--- src/rtl/tdm_demux8_pkg.sv ---
// Shared TDM link definitions: slot count, slot-select width, and frame-alignment FSM encodings.
// Imported by both the demux top and its slot counter.
package tdm_demux8_pkg;
    localparam int TDM_NSLOT = 8;
    localparam int TDM_SEL_W = 3;

    typedef enum logic {
        TDM_HUNT = 1'b0,
        TDM_LOCK = 1'b1
    } tdm_state_t;
endpackage

--- src/rtl/tdm_slot_ctr.sv ---
// Slot index counter: 3-bit wrap, sync load-to-1 has priority over enable; last flag at count 7.
// Latency: one cycle from enable/load to new count; no backpressure.
module tdm_slot_ctr
    import tdm_demux8_pkg::*;
(
    input  logic                 clk,
    input  logic                 rst_n,
    input  logic                 en,
    input  logic                 load1,
    output logic [TDM_SEL_W-1:0] cnt,
    output logic                 last
);
    always_ff @(posedge clk or negedge rst_n) begin
        if (!rst_n) begin
            cnt <= '0;
        end else if (load1) begin
            cnt <= TDM_SEL_W'(1);
        end else if (en) begin
            cnt <= cnt + 1'b1;
        end
    end

    assign last = (cnt == TDM_SEL_W'(TDM_NSLOT - 1));
endmodule

--- src/rtl/tdm_demux8.sv ---
// 8-slot TDM demux: serial slot samples into a parallel frame, aligned to a slot-0 sync marker.
// Latency: frame published one cycle after its slot-7 beat; no backpressure, 1 sample/cycle.
// Optional TDM_DEMUX_FRAMECNT_EN adds a 16-bit wrapping completed-frame counter port.
module tdm_demux8
    import tdm_demux8_pkg::*;
#(
    parameter int WIDTH = 1
) (
    input  logic                     clk,
    input  logic                     rst_n,
    input  logic                     in_valid,
    input  logic [WIDTH-1:0]         in_data,
    input  logic                     in_sync,
    output logic [TDM_NSLOT*WIDTH-1:0] out_data,
    output logic                     out_valid,
    output logic [TDM_SEL_W-1:0]     out_sel,
    output logic                     sync_err
`ifdef TDM_DEMUX_FRAMECNT_EN
    ,
    output logic [15:0]              frame_cnt
`endif
);
    tdm_state_t       state;
    logic [WIDTH-1:0] shadow [TDM_NSLOT-1];
    logic             last;
    logic             locked;
    logic             realign;
    logic             complete;

    assign locked   = (state == TDM_LOCK);
    // A sync landing anywhere but slot 0 restarts the frame instead of completing it.
    assign realign  = in_valid & locked & in_sync & (out_sel != '0);
    assign complete = in_valid & locked & last & ~realign;

    tdm_slot_ctr u_slot_ctr (
        .clk   (clk),
        .rst_n (rst_n),
        .en    (in_valid & locked),
        .load1 (in_valid & in_sync),
        .cnt   (out_sel),
        .last  (last)
    );

    always_ff @(posedge clk or negedge rst_n) begin
        if (!rst_n) begin
            state     <= TDM_HUNT;
            out_data  <= '0;
            out_valid <= 1'b0;
            sync_err  <= 1'b0;
            for (int k = 0; k < TDM_NSLOT - 1; k++) begin
                shadow[k] <= '0;
            end
        end else begin
            out_valid <= complete;
            sync_err  <= realign;
            if (in_valid) begin
                if (in_sync) begin
                    state     <= TDM_LOCK;
                    shadow[0] <= in_data;
                end else if (locked && !last) begin
                    shadow[out_sel] <= in_data;
                end
            end
            if (complete) begin
                for (int k = 0; k < TDM_NSLOT - 1; k++) begin
                    out_data[k*WIDTH +: WIDTH] <= shadow[k];
                end
                out_data[(TDM_NSLOT-1)*WIDTH +: WIDTH] <= in_data;
            end
        end
    end

`ifdef TDM_DEMUX_FRAMECNT_EN
    always_ff @(posedge clk or negedge rst_n) begin
        if (!rst_n) begin
            frame_cnt <= '0;
        end else if (complete) begin
            frame_cnt <= frame_cnt + 16'd1;
        end
    end
`endif
endmodule
--- config.mk ---
export PLATFORM = asap7
export DESIGN_NAME = tdm_demux8
export DESIGN_NICKNAME = d
export VERILOG_FILES = /design/src/rtl/tdm_demux8_pkg.sv /design/src/rtl/tdm_slot_ctr.sv /design/src/rtl/tdm_demux8.sv
export SDC_FILE = /design/constraint.sdc
export NUM_CORES = 1
export LEC_CHECK = 0
export BUFFER_PORTS_ARGS = -buffer_cell BUFx2_ASAP7_75t_R
export CAP_MARGIN = 20
export CORE_ASPECT_RATIO = 0.75
export CORE_MARGIN = 1
export CORE_UTILIZATION = 60
export CORNER = TC
export DETAILED_ROUTE_END_ITERATION = 10
export HOLD_SLACK_MARGIN = 15.0
export PLACE_DENSITY = 0.86
export SLEW_MARGIN = 20
export SYNTH_ARGS = -nofsm -noshare
export SYNTH_HDL_FRONTEND = slang
export SYNTH_SLANG_ARGS = --single-unit
--- constraint.sdc ---
# times in ps, capacitances in fF
create_clock -name clk -period 580 [get_ports clk]
set_input_delay 29 -clock clk [delete_from_list [all_inputs] [get_ports clk]]
set_output_delay 29 -clock clk [all_outputs]
set_load 2 [all_outputs]
==> out/qor.yml, run 1 <==
outcome:
  status: "finished clean"
cells_and_area:
  area_growth_pct: 21.44
  layout_commonest_cell: "BUFx2"
  n_antenna_cell: 0
  drive_above_1_share_pct: 33.78
  final_cell_mix: "BUFx2, DFFASRHQNx1, TIEHIx1"
  fin_nets: 154
clocking:
  cts_setup_buffers: 0
  cts_tree: "built"
  cts.repair.resized: 0
  root_buffer: "BUFx2"
  clk_pin_slew_ps: 34
  htree_levels: 1
  clockBufferDepth: 2
  cts_num_sinks: 21
  clkLatencyLatePin_ps: 47
  cts_buffers: 3
  cts_hold_buf: 6
synthesis:
  synth_warnings: 1
  netlist_area_sq_um: 15.24
  syn_avg_cell_area_sq_um: 0.1437
  ys_seq_elements: 21
  synthDistinctLibCells: 20
  seq_area_frac_synth_pct: 52.25
  synthCells: 106
timing:
  clock.fmax_mhz: 3382
  tightest_slew_ps: 88.04
  period_share_pct: 50.98
  rsz0062_at_grt: "false"
  slew_violations: 0
  setup_tns_ps: 0
  skew_ps: 4.160
  period_minus_slack_ps: 295.7
  finalSetupViolCount: 0
  slew_headroom_pct: 72.49
  hold_violations: 0
  whs_ps: 17.93
pwr:
  swShare_pct: 32.80
  powerDensity_nw_per_um2: 7421
  p_sw_uw: 45.04
  power_frac_clock_pct: 18.5
  seqPwrFrac_pct: 47.8
  power_uw: 137.3
  peakVddDrop_mv: 3.986
  power.internal_uw: 92.26
  combPwrFrac_pct: 33.8
  p_leak_uw: 0.01273
setup_path:
  critical_path_required_ps: 612
  slowest_stage: "DFFASRHQNx1"
  crit_fanout: 11
  r2r_start: "u_slot_ctr.cnt[0]"
  path_cells: "OR2x2 > OR5x1 > INVx2 > AO21x2"
  critical_path_class: "flip-flop to flip-flop"
  max_stage_delay_ps: 94
  worstPathArrival_ps: 327
  end_kind: "flip-flop"
  cp-start-kind: "flip-flop"
  r2r_cells: 4
  crit_start: "u_slot_ctr.cnt[0]"
placed_design:
  hpwlAfterDp_microns: 198.8
  io_buffers: 17
  gp_congestion: 0.4784
global_route:
  grt_pass1_vias: 969
  grt_start_max_net_pins: 22
  overflow: 0
  grt_pass1_wl_microns: 450
  track_usage_pct: 7.004
floorplan:
  die_x_microns: 7.818
  io_pins: 18
  start_util_pct: 65.11
  fp.coreArea_sq_um: 23.40
  die_h_microns: 6.364
  dieArea_sq_um: 49.75
  num_rows: 15
worst_hold_path:
  hp-class: "primary input to asynchronous set/reset pin"
drt:
  drt_pass1_iterations: 2
  wire_per_inst_microns: 1.438
  initialDrtViolationCount: 32
  postRouteAntennaNets: 0
  drcViolationCount: 0
  route.vias.total: 1071
  wl_microns: 256
  vias_per_cell: 6.017
flow_run:
  drv_cap: 0
worst max-delay path: cells and delay by family, from the launching register on:
kind / cells / cell delay, ps
AOI/OAI and AO/OA: 1 / 30
buffers and inverters: 1 / 39
DFF: 1 / 94
and+or+nand+nor: 2 / 116
Yosys cell counts, drive strengths merged:
master,number,area [sq um]
OR5,2,0.2333
OA21,7,0.7144
OR3,4,0.3499
OR2,4,0.3499
OAI21,3,0.3499
BUF,5,0.5832
TIEHI,1,0.04374
AO21,7,0.6269
AND3,2,0.1750
AND2,9,0.7873
AO32,1,0.1166
DFFASRHQN,21,7.961
NAND2,6,0.5249
AOI21,6,0.6998
AND4,5,0.5103
INV,20,0.9040
OR4,3,0.3062
layout make-up:
type	instances	area, sq um
clock buffer	4	0.4228
fill	116	4.899
inverter	20	0.9040
multi-input combinational	59	5.745
sequential	21	7.961
tap	30	0.8748
tie	21	0.9185
timing repair buffer	23	1.677
worst paths after layout:
path | to | slack [ps]
worst min register to register | out_data[3] | 54
max in group asynchronous | u_slot_ctr.cnt[0] | 537
worst min-delay path | out_data[6] | 18
worst max register to register | out_data[7] | 284
worst max-delay path | out_data[7] | 284
min in group clk | locked | 26
through the flow:
stage	worst slack (ps)	instances	area, sq um	util (%)
5_1_grt	278.9	178	18.50	79.07
4_1_cts	287.8	178	18.50	79.07
3_3_place_gp	300.0	168	17.64	75.39
2_1_floorplan	337.7	126	16.11	-
6_report	284.3	178	18.50	79.07
3_5_place_dp	294.4	168	17.64	75.39
power by group through the flow:
stage	combinational (uW)	clock [uW]	sequential [uW]
floorplan	38.1	0	64.1
global placement	45.0	0	66.8
finish	46.4	25.4	65.6
CTS	46.5	25.5	65.7
detailed placement	45.6	0	67.1
global route	48.8	26.6	66.5
kinds of logic after synthesis:
logic type	synth area share (%)
flops	52.25
simple gates	21.24
compound gates	16.46
buf+inv	9.761
other cells	0.2871
registers in the layout, indices dropped and copies added (netlist names):
register        count
locked              1
out_data            8
out_valid           1
shadow              7
sync_err            1
u_slot_ctr.cnt      3
metal layers:
layer,share of wire [%],track usage [%],routed length [microns]
M2,35,16.27,90
M3,48,13.23,123
M4,13,2.906,34
M5,3.1,2.232,8
M6,0,0,0
M7,0,0,0
Note: power is estimated with default switching activity, not from simulation.
==> inputs of run 2 (changes only) <==
--- a/config.mk
+++ b/config.mk
@@ -9,11 +9,11 @@
 export CAP_MARGIN = 20
 export CORE_ASPECT_RATIO = 0.75
 export CORE_MARGIN = 1
-export CORE_UTILIZATION = 60
+export CORE_UTILIZATION = 56
 export CORNER = TC
 export DETAILED_ROUTE_END_ITERATION = 10
 export HOLD_SLACK_MARGIN = 15.0
-export PLACE_DENSITY = 0.86
+export PLACE_DENSITY = 0.81
 export SLEW_MARGIN = 20
 export SYNTH_ARGS = -nofsm -noshare
 export SYNTH_HDL_FRONTEND = slang
==> constraint.sdc (replaced) <==
# times in ps, capacitances in fF
create_clock -name clk -period 310 [get_ports clk]
set_input_delay 15.5 -clock clk [delete_from_list [all_inputs] [get_ports clk]]
set_output_delay 15.5 -clock clk [all_outputs]
set_load 2 [all_outputs]
==> run 2 against run 1 <==
Effect of this change: sequential power up 83%; register-to-register slack worse by 230 ps; largest cell class unchanged; total power up 81%; sequential share of layout area down 0.90 points; highest routed layer unchanged; non-clock buffer count up 6; clock-buffer cell count unchanged; largest power group unchanged; global-route usage down 0.41 points.
==> out/qor.yml, run 2 (synthesized netlist as in run 1, its figures left out) <==
drt:
  route.vias.total: 1092  # +2.0%
  drt_pass1_iterations: 1  # -1
  postRouteAntennaNets: 0  # unchanged
  initialDrtViolationCount: 0  # -100%
  wire_per_inst_microns: 1.376  # -4.3%
  drcViolationCount: 0  # unchanged
  wl_m3_microns: 122  # -0.81%
  wl_microns: 256  # unchanged
  vias_per_cell: 5.871  # -2.4%
  wl_m4_microns: 27  # -21%
  m2_length_microns: 99  # +10%
timing:
  tightest_slew_ps: 89.44  # +1.397 ps
  rsz0062_at_grt: "false"
  period_minus_slack_ps: 258.6  # -37.08 ps
  setup_tns_ps: 0  # unchanged
  setup_ws_ps: 51.38  # -232.9 ps
  slew_violations: 0  # unchanged
  hold_violations: 0  # unchanged
  finalSetupViolCount: 0  # unchanged
  period_share_pct: 83.43  # +32 points
  skew_ps: 4.058  # -0.1022 ps
  slew_headroom_pct: 72.05  # -0.44 points
  clock.fmax_mhz: 3867  # +14%
setup_path:
  crit_family: "flip-flops"
  worstPathArrival_ps: 289  # -39 ps
  cp-start-kind: "flip-flop"
  slowest_stage: "DFFASRHQNx1"
  end_kind: "flip-flop"
  crit_fanout: 11  # unchanged
  critical_path_class: "flip-flop to flip-flop"
  cp_num_buf_inv: 1  # unchanged
  path_cells: "OR5x1 > INVx2 > AO21x2"
  max_stage_delay_ps: 89  # -5 ps
  reg2reg_slack_ps: 51  # -233 ps
  critical_path_required_ps: 340  # -272 ps
clocking:
  root_buffer: "BUFx2"
  clockBufferDepth: 2  # unchanged
  cts.repair.resized: 0  # unchanged
  cts_setup_buffers: 0  # unchanged
  cts_hold_buf: 10  # +4
  clk_pin_slew_ps: 33  # about the same
  cts_num_sinks: 21  # unchanged
  htree_levels: 1  # unchanged
  cts_buffers: 3  # unchanged
  cts_tree: "built"
  clkLatencyLatePin_ps: 46  # about the same
cells_and_area:
  max_flop_register: "out_data"
  final_util_pct: 72.97  # -6.1 points
  n_antenna_cell: 0  # unchanged
  drive_above_1_share_pct: 36.36  # +2.6 points
  layout_commonest_cell: "BUFx2"
  finalNonFillerCells: 186  # +4.5%
  final_cell_mix: "BUFx2, DFFASRHQNx1, TIEHIx1"
  area_growth_pct: 24.02
  largest_reg_flops: 8  # unchanged
  fin_nets: 160  # +3.9%
  reg.largest.list: "out_data (8), shadow (7), u_slot_ctr.cnt (3)"
placed_design:
  hpwlAfterDp_microns: 193.9  # -2.5%
  dp_worst_setup_slack_ps: 59.53  # -234.8 ps
  dp.cells: 172  # +2.4%
  gp_congestion: 0.5069  # +6.0%
  io_buffers: 17  # unchanged
pwr:
  p_leak_uw: 0.01301  # +2.2%
  peakVddDrop_mv: 2.487  # -38%
  p_sw_uw: 83.27  # +85%
  swShare_pct: 33.59  # +0.78 points
  power.internal_uw: 164.6  # +78%
  power_frac_clock_pct: 14.4  # -4.1 points
  power_uw: 247.9  # +81%
  powerDensity_nw_per_um2: 13120  # +77%
  seqPwrFrac_pct: 48.5  # +0.7 points
  combPwrFrac_pct: 37.0  # +3.2 points
floorplan:
  die_x_microns: 8.022  # +2.6%
  io_pins: 18  # unchanged
  dieArea_sq_um: 52.28  # +5.1%
  start_util_pct: 58.84  # -6.3 points
  fp.coreArea_sq_um: 25.89  # +11%
  num_rows: 16  # +1
  die_h_microns: 6.517  # +2.4%
global_route:
  overflow: 0  # unchanged
  grt_pass1_wl_microns: 438  # -2.7%
  grt_pass1_vias: 986  # +1.8%
  track_usage_pct: 6.590  # -0.41 points
  grt_start_max_net_pins: 22  # unchanged
outcome:
  status: "finished clean"
worst_hold_path:
  hp-class: "primary input to flip-flop"
flow_run:
  drv_cap: 0  # unchanged
-- run 2: worst min-delay path, delay by kind of cell --
kind	cells	cell delay, ps
buf+inv	2	40
compound gates	1	25
-- run 2: worst paths after layout --
kind | startpoint | to | depth (start not counted)
min reg2reg | shadow[1] | out_data[5] | 1
min | in_sync | locked | 3
min in group asynchronous | rst_n | shadow[3] | 4
max reg2reg | locked | out_data[7] | 3
max | locked | out_data[7] | 3
max in group asynchronous | rst_n | out_data[5] | 4
-- run 2: area by class of cell --
class                   instances  area (sq um)
inverters                      20        0.9040
flip-flops and latches         21         7.961
well taps                      32        0.9331
tie cells                      21        0.9185
multi-input cells              59         5.745
repair buffers                 29         2.143
clock buffers                   4        0.2916
fillers                       149         6.998
-- run 2: through the flow --
step | hold WS, ps | instance area, sq um
final | 16.34 | 18.90
after floorplan | -5.663 | 16.11
after global routing | 15.72 | 18.90
after detailed placement | 31.37 | 17.88
after global placement | 31.03 | 17.88
after CTS | 15.42 | 18.90
-- run 2: routing by layer --
metal | GRT usage (%) | vias up | part of all wire, %
M7 | 0 | - | 0
M6 | 0 | 0 | 0
M5 | 1.541 | 0 | 2.7
M4 | 3.188 | 13 | 11
M3 | 13.12 | 66 | 48
M2 | 14.49 | 593 | 39
M1 | - | 420 | -
-- run 2: power by group through the flow --
stage	Combinational [uW]	Sequential, uW	Clock, uW
finish	91.8	120	35.7
global route	96.5	121	38.1
CTS	91.9	120	36.3
detailed placement	89.5	123	0
global placement	89.0	123	0
floorplan	71.2	120	0
